--- config.mk ---
export PLATFORM = asap7
export DESIGN_NAME = ber_test_ctrl
export DESIGN_NICKNAME = d
export VERILOG_FILES = /design/src/rtl/ber_test_ctrl.sv
export SDC_FILE = /design/constraint.sdc
export NUM_CORES = 1
export LEC_CHECK = 0
export BUFFER_PORTS_ARGS = -buffer_cell BUFx2_ASAP7_75t_R
export CAP_MARGIN = 20
export CORE_UTILIZATION = 63
export CORNER = WC
export DETAILED_ROUTE_END_ITERATION = 16
export HOLD_SLACK_MARGIN = 15.0
export PLACE_DENSITY = 0.88
export SLEW_MARGIN = 25
export SYNTH_ARGS = -nofsm -noshare
export SYNTH_HDL_FRONTEND = slang
export SYNTH_SLANG_ARGS = --single-unit
--- constraint.sdc ---
# times in ps, capacitances in fF
create_clock -name clk -period 4590 [get_ports clk]
set_input_delay 459 -clock clk [delete_from_list [all_inputs] [get_ports clk]]
set_output_delay 459 -clock clk [all_outputs]
set_load 5 [all_outputs]
--- src/rtl/ber_test_ctrl.sv ---
// ber_test_ctrl
//   Bit-error-rate test controller. A test is armed with a word count; every
//   valid tx/rx word pair seen while running is compared bitwise and the
//   mismatching bits are accumulated. The test ends when the requested number
//   of words has been compared, or early on abort. All counters saturate at
//   their all-ones value.
//
//   State table
//     IDLE | no test since reset, waiting for start
//     RUN  | test in progress, accumulating valid words
//     DONE | test finished, counters frozen until the next accepted start
//
//   Ports
//     clk, rst             clock, asynchronous active-high reset
//     start, word_count    begin a test of word_count words (ignored if 0 or busy)
//     abort                end a running test early
//     word_valid           tx_word/rx_word pair valid this cycle
//     tx_word, rx_word     transmitted / received pattern words (W bits)
//     busy, done, aborted  status flags
//     words_done           words compared in the current/last test
//     bits_total           words_done * W
//     err_total            accumulated bit errors, err_sat once saturated
//     err_words            words with at least one bit error
module ber_test_ctrl #(
  parameter int W  = 13,
  parameter int CW = 32
) (
  input  logic          clk,
  input  logic          rst,
  input  logic          start,
  input  logic          abort,
  input  logic [CW-1:0] word_count,
  input  logic          word_valid,
  input  logic [W-1:0]  tx_word,
  input  logic [W-1:0]  rx_word,
  output logic          busy,
  output logic          done,
  output logic          aborted,
  output logic [CW-1:0] words_done,
  output logic [CW-1:0] bits_total,
  output logic [CW-1:0] err_total,
  output logic [CW-1:0] err_words,
  output logic          err_sat
);

  localparam int PW = $clog2(W + 1);
  localparam logic [CW-1:0] CNT_MAX = '1;

  typedef enum logic [1:0] {IDLE, RUN, DONE} state_t;

  state_t        state;
  logic [CW-1:0] target;

  logic [W-1:0]  diff;
  logic [PW-1:0] word_errs;
  logic [CW:0]   err_sum;
  logic [CW:0]   bits_sum;
  logic [CW-1:0] err_next;
  logic [CW-1:0] bits_next;
  logic [CW-1:0] words_next;
  logic [CW-1:0] errw_next;
  logic          sat_next;

  assign diff = tx_word ^ rx_word;

  always_comb begin
    word_errs = '0;
    for (int i = 0; i < W; i++) begin
      word_errs = word_errs + PW'(diff[i]);
    end
  end

  // One extra bit on the adders exposes the carry used for saturation.
  always_comb begin
    err_sum    = {1'b0, err_total} + (CW+1)'(word_errs);
    bits_sum   = {1'b0, bits_total} + (CW+1)'(W);
    err_next   = err_sum[CW] ? CNT_MAX : err_sum[CW-1:0];
    bits_next  = bits_sum[CW] ? CNT_MAX : bits_sum[CW-1:0];
    words_next = (words_done == CNT_MAX) ? CNT_MAX : words_done + 1'b1;
    errw_next  = (word_errs == '0 || err_words == CNT_MAX) ? err_words : err_words + 1'b1;
    // err_sat tracks err_total having reached the ceiling; it is sticky
    // because err_total never decreases within a test.
    sat_next   = err_sat | (err_next == CNT_MAX);
  end

  always_ff @(posedge clk or posedge rst) begin
    if (rst) begin
      state      <= IDLE;
      target     <= '0;
      busy       <= 1'b0;
      done       <= 1'b0;
      aborted    <= 1'b0;
      words_done <= '0;
      bits_total <= '0;
      err_total  <= '0;
      err_words  <= '0;
      err_sat    <= 1'b0;
    end else begin
      case (state)
        IDLE, DONE: begin
          if (start && word_count != '0) begin
            state      <= RUN;
            target     <= word_count;
            busy       <= 1'b1;
            done       <= 1'b0;
            aborted    <= 1'b0;
            words_done <= '0;
            bits_total <= '0;
            err_total  <= '0;
            err_words  <= '0;
            err_sat    <= 1'b0;
          end
        end
        RUN: begin
          if (word_valid) begin
            words_done <= words_next;
            bits_total <= bits_next;
            err_total  <= err_next;
            err_words  <= errw_next;
            err_sat    <= sat_next;
          end
          // Completion wins over a coincident abort.
          if (word_valid && words_next == target) begin
            state <= DONE;
            busy  <= 1'b0;
            done  <= 1'b1;
          end else if (abort) begin
            state   <= DONE;
            busy    <= 1'b0;
            done    <= 1'b1;
            aborted <= 1'b1;
          end
        end
        default: begin
          state <= IDLE;
          busy  <= 1'b0;
          done  <= 1'b0;
        end
      endcase
    end
  end

endmodule

# --- Word level (Yosys, flattened, before mapping) ---
# Index checks and enable logic that the tools add are counted.
# W data, S select, Z words.
classes:
  addsub: 16
  multipliers: 0
  div: 0
  order_cmp: 0
  n_eq_ne: 12
  n_shift: 0
  muxes: 29
  bitwise_logic: 2
  reduce_logical: 13
ops:
  columns: ["op", "count"]
  rows:
  - ["$mux W32", 9]
  - ["$pmux W32 S2", 4]
  - ["$eq A32 B32 Y1 const B", 3]
  - ["$add A32 B1 Y32 const B", 2]
  - ["$add A4 B1 Y4", 9]
  - ["$add A32 B4 Y33", 1]
  - ["$add A32 B4 Y33 const B", 1]
  - ["$eq A32 B32 Y1", 1]
  - ["$reduce_bool A32 Y1", 1]
  - ["$xor A13 B13 Y13", 1]
  - ["$ne A2 B2 Y1 const B", 5]
  - ["$mux W1", 8]
  - ["$pmux W1 S2", 4]
  - ["$reduce_and A4 Y1", 2]
  - ["$mux W2", 3]
  - ["$add A3 B1 Y4", 1]
  - ["$logic_not A4 Y1", 1]
  - ["$pmux W2 S2", 1]
  - ["$reduce_and A2 Y1", 2]
  - ["$add A2 B1 Y3", 1]
  - ["$ne A3 B3 Y1 const B", 1]
  - ["$reduce_and A3 Y1", 1]
  - ["$add A1 B1 Y2", 1]
  - ["$eq A2 B1 Y1 const B", 1]
  - ["other kinds (7)", 8]
word_totals:
  register_bits: 166
  latch_bits: 0
  mem_bits_rw: 0
  romBits: 0
  input_bits: 63
  output_inout_bits: 132
  elab_cells: 82
  n_memories: 0

# --- Longest topological paths before layout ---
# Gate-level depths: netlist of run 1.
logic_depth:
  ltp_word: 19
  ltp_mapped: 23
  mapped_depth_nobuf: 21

# --- Worst setup path before layout of run 1 ---
# No wires, ideal clock.
synth_timing:
  path_kind: "input-to-reg"
  from: "input port rx_word[1]"
  to: "register err_sat"
  setup_ps: 33.3
  t_arrival_ps: 1790.1
  t_required_ps: 4556.7
  path_slack_ps: 2766.7
  path_stages: 23
  path_buffers: 2
  path_cell_list: "XOR2x2 -> FAx1 -> INVx1 -> FAx1 -> INVx1 -> FAx1 -> INVx1 -> FAx1 -> INVx1 -> FAx1 -> FAx1 -> FAx1 -> OA211x2 -> OR3x1 -> AO22x1 -> OR3x1 -> OR3x1 -> BUFx2 -> OA21x2 -> OR5x1 -> OAI21x1 -> AO32x1 -> BUFx2"
synth_via:
  elab_chain_len: 19
synth_lines:
  columns: ["element", "line_no", "rtl"]
  rows:
  - ["start: declaration", "35", "input logic [W-1:0] rx_word,"]
  - ["$xor A13 B13 Y13", "64", "assign diff = tx_word ^ rx_word;"]
  - ["$add A1 B1 Y2", "69", "word_errs = word_errs + PW'(diff[i]);"]
  - ["$add A2 B1 Y3", "69", null]
  - ["$add A3 B1 Y4", "69", null]
  - ["$add A4 B1 Y4 (9 in a row)", "69", null]
  - ["$add A32 B4 Y33", "75", "err_sum = {1'b0, err_total} + (CW+1)'(word_errs);"]
  - ["$mux W32", "77", "err_next = err_sum[CW] ? CNT_MAX : err_sum[CW-1:0];"]
  - ["$eq A32 B32 Y1", "83", "sat_next = err_sat | (err_next == CNT_MAX);"]
  - ["$or A1 B1 Y1", "83", null]
  - ["$mux W1", "115", "if (word_valid) begin"]
  - ["$pmux W1 S2", "99", "case (state)"]
  - ["end signal: assignment", "120", "err_sat <= sat_next;"]
  - ["end: declaration", "43", "output logic err_sat"]
# Every way passes these cells. The select of a mux whose other input is x is not followed.
# A chain may end at the register's enable or synchronous reset.

# --- Final worst setup path of run 1 ---
# Same ends and word-level chain as after synthesis.

==> key figures, run 1 <==
Run status
  • Status: complete, no violations

Clock tree
  • H-tree depth: 4
  • Worst-path clk slew: 27 ps
  • Sink Count: 164
  • Setup Buffers After CTS: 0
  • Worst skew pair latency: 128 ps
  • PostCTS Resize Cnt: 0
  • CTS buffer count: 17
  • Clk buf depth: 2
  • Hold_buf cts: 0
  • Clk Tree Root Cell: BUFx4
  • CTS tree: built

Drt
  • Via total after detailed routing: 13,000
  • Drt initial violations: 354
  • Final wirelength: 3720 um
  • Drt wl/cell: 2.24 um
  • DR pass1 iterations: 4
  • # DRC: 0
  • Final antenna-violating net count: 0
  • Vias/cell: 7.84

Worst setup path
  • Worst r2r path cells: 10
  • Worst Setup End Kind: register
  • Reg-to-reg startpoint: words_done[0]
  • Reg2reg setup slack: 3722 ps
  • Critical setup path kind: input pin to register
  • Critical Path AT: 1937 ps
  • Peak fanout along the critical path: 14
  • Required time worst endpoint: 4677 ps
  • Startpoint Class: input pin
  • Setup crit end: err_sat
  • Crit Reg-Reg Endpoint: done
  • CP startpoint: rx_word[1]

Final layout
  • Area of the multi-input gates: 84.1 um2
  • Fillers: 1,338
  • ANT cells: 0
  • Layout Nets: 1,602
  • Storage element area: 62.2 um2
  • Non-Filler Instances: 1,660
  • Share of cells above drive strength 1: 31.0%
  • Area Overhead vs Synth: 15.5%

Place
  • Port Buffers: 194
  • # placed instances: 1,616
  • RD Place Congestion: 0.592
  • DPL Wire Length: 2700 um

Logic synthesis
  • Synth top area cells: DFFASRHQNx1, AO21x1, XNOR2x2
  • Area share of the largest cell type after synthesis: 38.2%
  • Cell accounting for the most synthesized area: DFFASRHQNx1
  • Synth Cell Area: 163 um2
  • Syn Area/Cell: 0.131 um2
  • Sequential share of the synthesized area: 38.2%
  • Synth cell types: 39
  • Synthesized flop and latch total: 164
  • Yosys warnings: 1
  • Async set or reset register ratio after synthesis: 100%
  • Most used DFF post-synth: DFFASRHQNx1
  • Most frequent cell after synthesis: INVx1
  • Mapped Cells: 1,241
  • Top post-synthesis cells by count: INVx1, DFFASRHQNx1, AO21x1

Pwr
  • Clk network pwr share: 27.0%
  • Power share of the combinational group: 44.1%
  • Pwr/cell area: 562 mW/mm2
  • Internal Power: 61.6 uW
  • Leak: 2120 nW
  • Switching Power: 41.9 uW
  • Peak supply drop: 371 uV
  • Part of the power in registers: 28.8%
  • Switching Fraction: 39.7%

Worst hold path
  • Worst min path class: register to register

Floorplan
  • Die Span X: 18.1 um
  • Total core area: 255 um2
  • Die height: 18.1 um
  • Effective utilization at floorplan: 63.7%
  • DIE AREA: 327 um2
  • I/O pins: 195
  • Rows: 59

GRT
  • Grt total ovfl: 0
  • First-pass GRT wire length: 5810 um
  • Vias in the first global route: 11,700
  • Total global-route track usage: 13.6%
  • Largest net degree at the start of global routing: 77

Timing
  • Period utilization: 40.3%
  • Max Slew Vio Count: 0
  • Skew final: 9.01 ps
  • Rel. slew slack: 29.1%
  • Peak Freq: 540 MHz
  • Fin Setup TNS: 0 ps
  • RSZ-0062 raised after global routing: false
  • Post-layout min period: 1850 ps
  • Final hold vios: 0
  • Worst-margin pin slew: 227 ps
  • Finish-stage setup viols: 0

Flow run
  • Max-Cap Viols: 0
per-stage QoR:
step	instance area [um2]	utilization [%]	setup WS [ps]	hold WS (ps)	power (mW)
floorplan	170	-	2767	79.1	0.0705
global placement	180	70.5	2662	81.6	0.0758
detailed placement	180	70.5	2625	83.0	0.0765
CTS	186	72.6	2750	82.8	0.105
global route	188	73.6	2696	84.5	0.109
finish	188	73.6	2740	82.0	0.106
cell usage in the layout (no fill, tap or decap), types with 28 or more instances in the layout:
| cell | count |
|---|---|
| BUFx2 | 203 |
| INVx1 | 185 |
| OR2x2 | 28 |
| XNOR2x2 | 51 |
| OR4x1 | 46 |
| AO32x1 | 54 |
| AND3x1 | 32 |
| NOR2x1 | 38 |
| DFFASRHQNx1 | 164 |
| OR3x1 | 60 |
| AND2x2 | 29 |
| NAND2x1 | 46 |
| OA21x2 | 75 |
| OAI21x1 | 49 |
| TIEHIx1 | 164 |
| AO21x1 | 122 |
flip-flops by register name, summed over array words and instances, names as in the netlist:
signal and cells:
aborted 1, target 32, err_words 32, done 1
state 1, words_done 32, err_sat 1, err_total 32
bits_total 32
final cells by class:
type / count / area share [%]
Tap cell: 118 / 1.83
Timing Repair Buffer: 218 / 9.29
Clock inverter: 12 / 0.853
Multi-Input combinational cell: 778 / 44.8
Tie cell: 164 / 3.82
Inverter: 186 / 4.35
Sequential cell: 164 / 33.1
Clock buffer: 20 / 2.02
routing by layer:
| metal | share of wire, % | vias to the layer above | global-route usage, % | routed length [um] |
|---|---|---|---|---|
| M7 | 0 | - | 0 | 0 |
| M4 | 16 | 130 | 4.19 | 597 |
| M2 | 32 | 7035 | 33.0 | 1200 |
| M3 | 49 | 1197 | 26.9 | 1830 |
| M1 | - | 4660 | - | - |
| M6 | 0 | 0 | 0 | 0 |
| M5 | 2.3 | 0 | 2.62 | 85 |
critical path, stage by stage:
cell and delay, ps:
BUFx2 24, XOR2x2 44, FAx1 80, INVx1 28, FAx1 69, INVx1 29
FAx1 135, INVx1 33, FAx1 90, INVx1 29, FAx1 62, FAx1 141
FAx1 107, OA211x2 95, OR3x1 50, AO22x1 53, OR3x1 103, OR3x1 106
OA21x2 60, OR5x1 76, OAI21x1 21, AO32x1 37
power groups by stage:
stage               Sequential [mW]  Clock (mW)  Combinational [mW]
floorplan                    0.0301           0              0.0403
finish                       0.0305      0.0286              0.0466
detailed placement           0.0309           0              0.0456
CTS                          0.0304      0.0285              0.0457
global route                 0.0307      0.0296              0.0486
global placement             0.0308           0              0.0450
kinds of logic (layout without fill, tap and decap cells):
logic type / Yosys count / in the layout / synth area share (%)
fa+ha+maj: 11 / 11 / 1.34
buf+inv: 298 / 436 / 10.1
other cells: 1 / 164 / 0.0269
flops: 164 / 164 / 38.2
simple gates: 332 / 332 / 19.4
xor+xnor: 69 / 69 / 6.80
compound gates: 366 / 366 / 24.2
worst min-delay path by stage:
stage                 start           end  slack, ps  cells after the start
2_1_floorplan  err_total[1]  err_total[1]         79                      1
3_3_place_gp   err_total[1]  err_total[1]         82                      1
3_5_place_dp   err_total[1]  err_total[1]         83                      1
4_1_cts        err_total[1]  err_total[1]         83                      1
5_1_grt        err_total[1]  err_total[1]         85                      1
6_report       err_total[1]  err_total[1]         82                      1
Power figures use the tool's default switching activity.
==> inputs of run 2 (changes only) <==
--- a/config.mk
+++ b/config.mk
@@ -7,11 +7,11 @@
 export LEC_CHECK = 0
 export BUFFER_PORTS_ARGS = -buffer_cell BUFx2_ASAP7_75t_R
 export CAP_MARGIN = 20
-export CORE_UTILIZATION = 63
+export CORE_UTILIZATION = 58
 export CORNER = WC
 export DETAILED_ROUTE_END_ITERATION = 16
 export HOLD_SLACK_MARGIN = 15.0
-export PLACE_DENSITY = 0.88
+export PLACE_DENSITY = 0.82
 export SLEW_MARGIN = 25
 export SYNTH_ARGS = -nofsm -noshare
 export SYNTH_HDL_FRONTEND = slang
==> constraint.sdc (replaced) <==
# times in ps, capacitances in fF
create_clock -name clk -period 1760 [get_ports clk]
set_input_delay 176 -clock clk [delete_from_list [all_inputs] [get_ports clk]]
set_output_delay 176 -clock clk [all_outputs]
set_load 5 [all_outputs]
==> run 2 against run 1 <==
  * Via count down 1.7%
  * Highest routed layer unchanged
  * Critical path type unchanged
  * Hold slack worse by 20 ps
  * First-iteration DRC count grew 21%
  * Critical endpoint unchanged
  * Largest power group unchanged
==> key figures, run 2 (synthesis results as in run 1) <==
Place
  • # placed instances: 1,621
  • DPL Wire Length: 2700 um
  • RD Place Congestion: 0.586
  • Port Buffers: 194

Timing
  • Worst-margin pin slew: 220 ps
  • RSZ-0062 raised after global routing: false
  • Peak Freq: 637 MHz
  • Rel. slew slack: 31.2%
  • Final hold vios: 0
  • Fin Setup TNS: 0 ps
  • Post-layout min period: 1570 ps
  • Max Slew Vio Count: 0
  • Skew final: 10.0 ps
  • Period utilization: 89.2%
  • Finish-stage setup viols: 0

Pwr
  • Switching Power: 107 uW
  • Clk network pwr share: 27.1%
  • Internal Power: 163 uW
  • Power share of the combinational group: 43.9%
  • Leak: 2140 nW
  • Switching Fraction: 39.3%
  • Peak supply drop: 1220 uV
  • Part of the power in registers: 29.1%
  • Pwr/cell area: 1440 mW/mm2
  • Final Power: 272 uW

Flow run
  • Max-Cap Viols: 0

Final layout
  • Commonest non-fill, non-tap cells in the layout: BUFx2, INVx1, DFFASRHQNx1, TIEHIx1, AO21x1
  • Share of cells above drive strength 1: 31.0%
  • Most common cell after layout, fill and taps aside: BUFx2
  • ANT cells: 0
  • Fillers: 1,477
  • Area Overhead vs Synth: 15.7%
  • Non-Filler Instances: 1,665
  • Layout Nets: 1,603

Clock tree
  • Sink Count: 164
  • Setup Buffers After CTS: 0
  • CTS tree: built
  • Hold_buf cts: 0
  • Worst skew pair latency: 128 ps
  • H-tree depth: 4
  • PostCTS Resize Cnt: 0
  • Worst-path clk slew: 25 ps
  • CTS buffer count: 17
  • Clk buf depth: 2
  • Clk Tree Root Cell: BUFx4

Worst setup path
  • Critical setup path kind: input pin to register
  • Peak fanout along the critical path: 17
  • Required time worst endpoint: 1845 ps
  • Worst Setup End Kind: register
  • Startpoint Class: input pin
  • Critical Path AT: 1655 ps

Floorplan
  • Rows: 61
  • I/O pins: 195
  • Effective utilization at floorplan: 59.2%
  • Die Span X: 18.8 um
  • Die height: 18.8 um
  • DIE AREA: 352 um2
  • Total core area: 275 um2

Run status
  • Status: complete, no violations

Drt
  • Final antenna-violating net count: 0
  • Via total after detailed routing: 12,800
  • Vias/cell: 7.69
  • # DRC: 0
  • DR pass1 iterations: 6
  • Final wirelength: 3700 um
  • Drt wl/cell: 2.22 um
  • Drt initial violations: 430

GRT
  • First-pass GRT wire length: 5790 um
  • Total global-route track usage: 12.7%
  • Vias in the first global route: 11,600
  • Grt total ovfl: 0
  • Largest net degree at the start of global routing: 77

Worst hold path
  • Worst min path class: input pin to asynchronous set/reset pin
## run 2: area by class of cell
class	instances	area, um2	share of cell area, %
Clock buffer	22	4.10	2.18
Clock inverter	10	1.06	0.565
Inverter	186	8.18	4.34
Multi-Input combinational cell	778	84.1	44.7
Sequential cell	164	62.2	33.0
Tap cell	122	3.56	1.89
Tie cell	164	7.17	3.81
Timing Repair Buffer	219	17.9	9.51
## run 2: worst paths after layout
path,start,to,slack (ps),depth (start not counted)
max,rx_word[1],err_sat,190,22
min,rst,err_words[6],62,2
max reg2reg,words_done[0],done,889,10
min reg2reg,err_total[1],err_total[1],85,1
max in group asynchronous,rst,target[4],1439,5
min in group clk,abort,state[0],65,2
## run 2: critical path, cell delays in order
cell and delay [ps]:
BUFx2 25, XOR2x2 44, FAx1 81, INVx1 28
FAx1 70, INVx1 29, FAx1 137, INVx1 33
FAx1 89, INVx1 31, FAx1 63, FAx1 143
FAx1 105, OA211x2 94, OR3x1 49, AO22x1 52
OR3x1 102, NOR2x1 70, AND2x2 91, OA211x2 61
AND4x1 42, AO32x1 37
## run 2: power groups by stage
stage          registers [mW]  clock network, mW  logic, mW
6_report               0.0790             0.0735      0.119
2_1_floorplan          0.0781                  0      0.103
4_1_cts                0.0789             0.0740      0.117
3_3_place_gp           0.0800                  0      0.115
5_1_grt                0.0797             0.0770      0.125
3_5_place_dp           0.0801                  0      0.116
## run 2: per-layer routing
| layer | track usage, % | wire length [um] | up-vias |
|---|---|---|---|
| M1 | - | - | 4663 |
| M2 | 31.0 | 1240 | 6908 |
| M3 | 25.1 | 1800 | 1116 |
| M4 | 3.95 | 564 | 117 |
| M5 | 2.52 | 98 | 0 |
| M6 | 0 | 0 | 0 |
| M7 | 0 | 0 | - |
## run 2: per-stage QoR
stage	area [um2]	setup WS [ps]	util [%]	hold slack (ps)
after global routing	188	136	68.5	54.3
after floorplan	170	220	-	79.1
after detailed placement	180	68.0	65.6	84.1
after global placement	180	111	65.6	83.7
after CTS	186	194	67.5	63.0
final	188	190	68.5	62.3
==> inputs of run 3 (changes only) <==
==> constraint.sdc (replaced) <==
# times in ps, capacitances in fF
create_clock -name clk -period 1760 [get_ports clk]
set_input_delay 88 -clock clk [delete_from_list [all_inputs] [get_ports clk]]
set_output_delay 88 -clock clk [all_outputs]
set_load 5 [all_outputs]
==> run 3 against run 2 <==
  * Register-to-register slack got worse by 7 ps
  * Utilization is 0.92 points higher
  * Non-clock buffer count increased by 41
  * Clock power decreased by 1%
  * Clock-buffer cell count unchanged
  * Hold slack got worse by 42 ps
  * Global-route usage up 0.22 points
  * Sequential share of layout area is 0.44 points lower
==> key figures, run 3 (synthesis results as in run 1) <==
Final layout
  • Area Overhead vs Synth: 17.2%
  • Share of cells above drive strength 1: 32.8%
  • ANT cells: 0
  • Layout Nets: 1,644
  • Commonest non-fill, non-tap cells in the layout: BUFx2, INVx1, DFFASRHQNx1, TIEHIx1, AO21x1
  • Most common cell after layout, fill and taps aside: BUFx2
  • Finished Cell Area: 191 um2
  • Finished Core Util: 69.4%

Worst setup path
  • Peak fanout along the critical path: 17
  • Startpoint Class: input pin
  • CP max-delay cell: FAx1
  • Worst r2r path cells: 11
  • Worst path depth: 22
  • Worst Setup End Kind: register
  • Reg2reg setup slack: 882 ps
  • Required time worst endpoint: 1845 ps
  • Critical-path cell list: BUFx2, XOR2x2, FAx1, INVx1, FAx1, INVx1, FAx1, INVx1, FAx1, INVx1, FAx1, FAx1, FAx1, OA211x2, OR3x1, AO22x1, OR3x1, NOR2x1, AND2x2, OA211x2, AND4x1, AO32x1
  • Critical setup path kind: input pin to register
  • CP most frequent cell: FAx1
  • Critical Path AT: 1561 ps
  • Number of buffer and inverter stages on the critical path: 5
  • Crit-path leading delay family: adder cells
  • Max incr delay on CP: 137 ps

Clock tree
  • Clk buf depth: 2
  • Worst skew pair latency: 128 ps
  • Setup Buffers After CTS: 0
  • H-tree depth: 4
  • Worst-path clk slew: 25 ps
  • Sink Count: 164
  • CTS buffer count: 17
  • PostCTS Resize Cnt: 0
  • CTS tree: built
  • Clk Tree Root Cell: BUFx4
  • Hold_buf cts: 35

Timing
  • Post-layout min period: 1475 ps
  • Finish-stage setup viols: 0
  • RSZ-0062 raised after global routing: false
  • Worst setup margin: 285 ps
  • Peak Freq: 678 MHz
  • Period utilization: 83.8%
  • Skew final: 10.1 ps
  • Final hold vios: 0
  • Max Slew Vio Count: 0
  • Rel. slew slack: 28.2%
  • Worst-margin pin slew: 230 ps
  • Fin Setup TNS: 0 ps

Pwr
  • Pwr/cell area: 1430 mW/mm2
  • Leak: 2170 nW
  • Peak supply drop: 1160 uV

Place
  • Port Buffers: 194
  • DPL Wire Length: 2710 um
  • Worst slack, placed: 159 ps
  • Post-place instance area: 180 um2
  • RD Place Congestion: 0.587

Drt
  • Vias/cell: 7.66
  • Drt initial violations: 428
  • DR pass1 iterations: 5
  • Drt wl/cell: 2.22 um
  • # DRC: 0
  • Via total after detailed routing: 13,100
  • Final antenna-violating net count: 0
  • Final wirelength: 3780 um

GRT
  • Vias in the first global route: 11,800
  • Largest net degree at the start of global routing: 77
  • First-pass GRT wire length: 5890 um
  • Grt total ovfl: 0
  • Total global-route track usage: 12.9%

Worst hold path
  • Worst min path class: input pin to register
  • Hold path cells: 4

Floorplan
  • DIE AREA: 352 um2
  • Die height: 18.8 um
  • Effective utilization at floorplan: 59.2%
  • Die Span X: 18.8 um
  • Rows: 61
  • I/O pins: 195
  • Total core area: 275 um2

Flow run
  • Max-Cap Viols: 0

Run status
  • Status: complete, no violations
==> run 3: final timing paths <==
kind                                from            to
hold reg to reg             err_total[1]  err_total[1]
setup reg to reg           words_done[0]          done
max in group asynchronous            rst     target[0]
setup / recovery              tx_word[1]       err_sat
hold / removal                     abort       aborted
min in group asynchronous            rst  err_words[4]
==> run 3: stage by stage <==
| step | std cells | hold slack (ps) | power, mW |
|---|---|---|---|
| after floorplan | 1404 | 79.1 | 0.181 |
| after global placement | 1619 | 83.6 | 0.195 |
| after detailed placement | 1621 | 83.9 | 0.197 |
| after CTS | 1688 | 15.1 | 0.270 |
| after global routing | 1706 | 15.1 | 0.282 |
| final | 1706 | 20.1 | 0.273 |
==> run 3: per-layer routing <==
metal / vias up / GRT usage, % / routed length (um)
M1: 4744 / - / -
M2: 7113 / 31.1 / 1260
M3: 1102 / 25.9 / 1850
M4: 111 / 3.87 / 573
M5: 0 / 2.67 / 104
M6: 0 / 0 / 0
M7: - / 0 / 0
==> run 3: worst register-to-register path: stages (launching register included) <==
cell and delay [ps]:
DFFASRHQNx1 131, OR4x1 109, NOR3x1 56, AND4x1 110, NAND2x1 74, BUFx2 78, OA211x2 76, AOI21x1 24
AND4x1 51, AND5x1 70, AO21x1 35, AO22x1 32
==> run 3: final cells by class <==
cell class,count,area [um2]
clock inverter,10,0.904
sequential,164,62.2
clock buffer,22,3.97
fill,1470,84.0
multi-input combinational,778,84.1
tie,164,7.17
timing repair buffer,260,20.7
inverter,186,8.18
tap,122,3.56
==> run 3: power breakdown <==
group	leakage, nW	switching [mW]	internal [mW]
Clock	94.8	0.0341	0.0383
Combinational	1750	0.0633	0.0560
Sequential	327	0.0107	0.0680
Total	2170	0.108	0.162
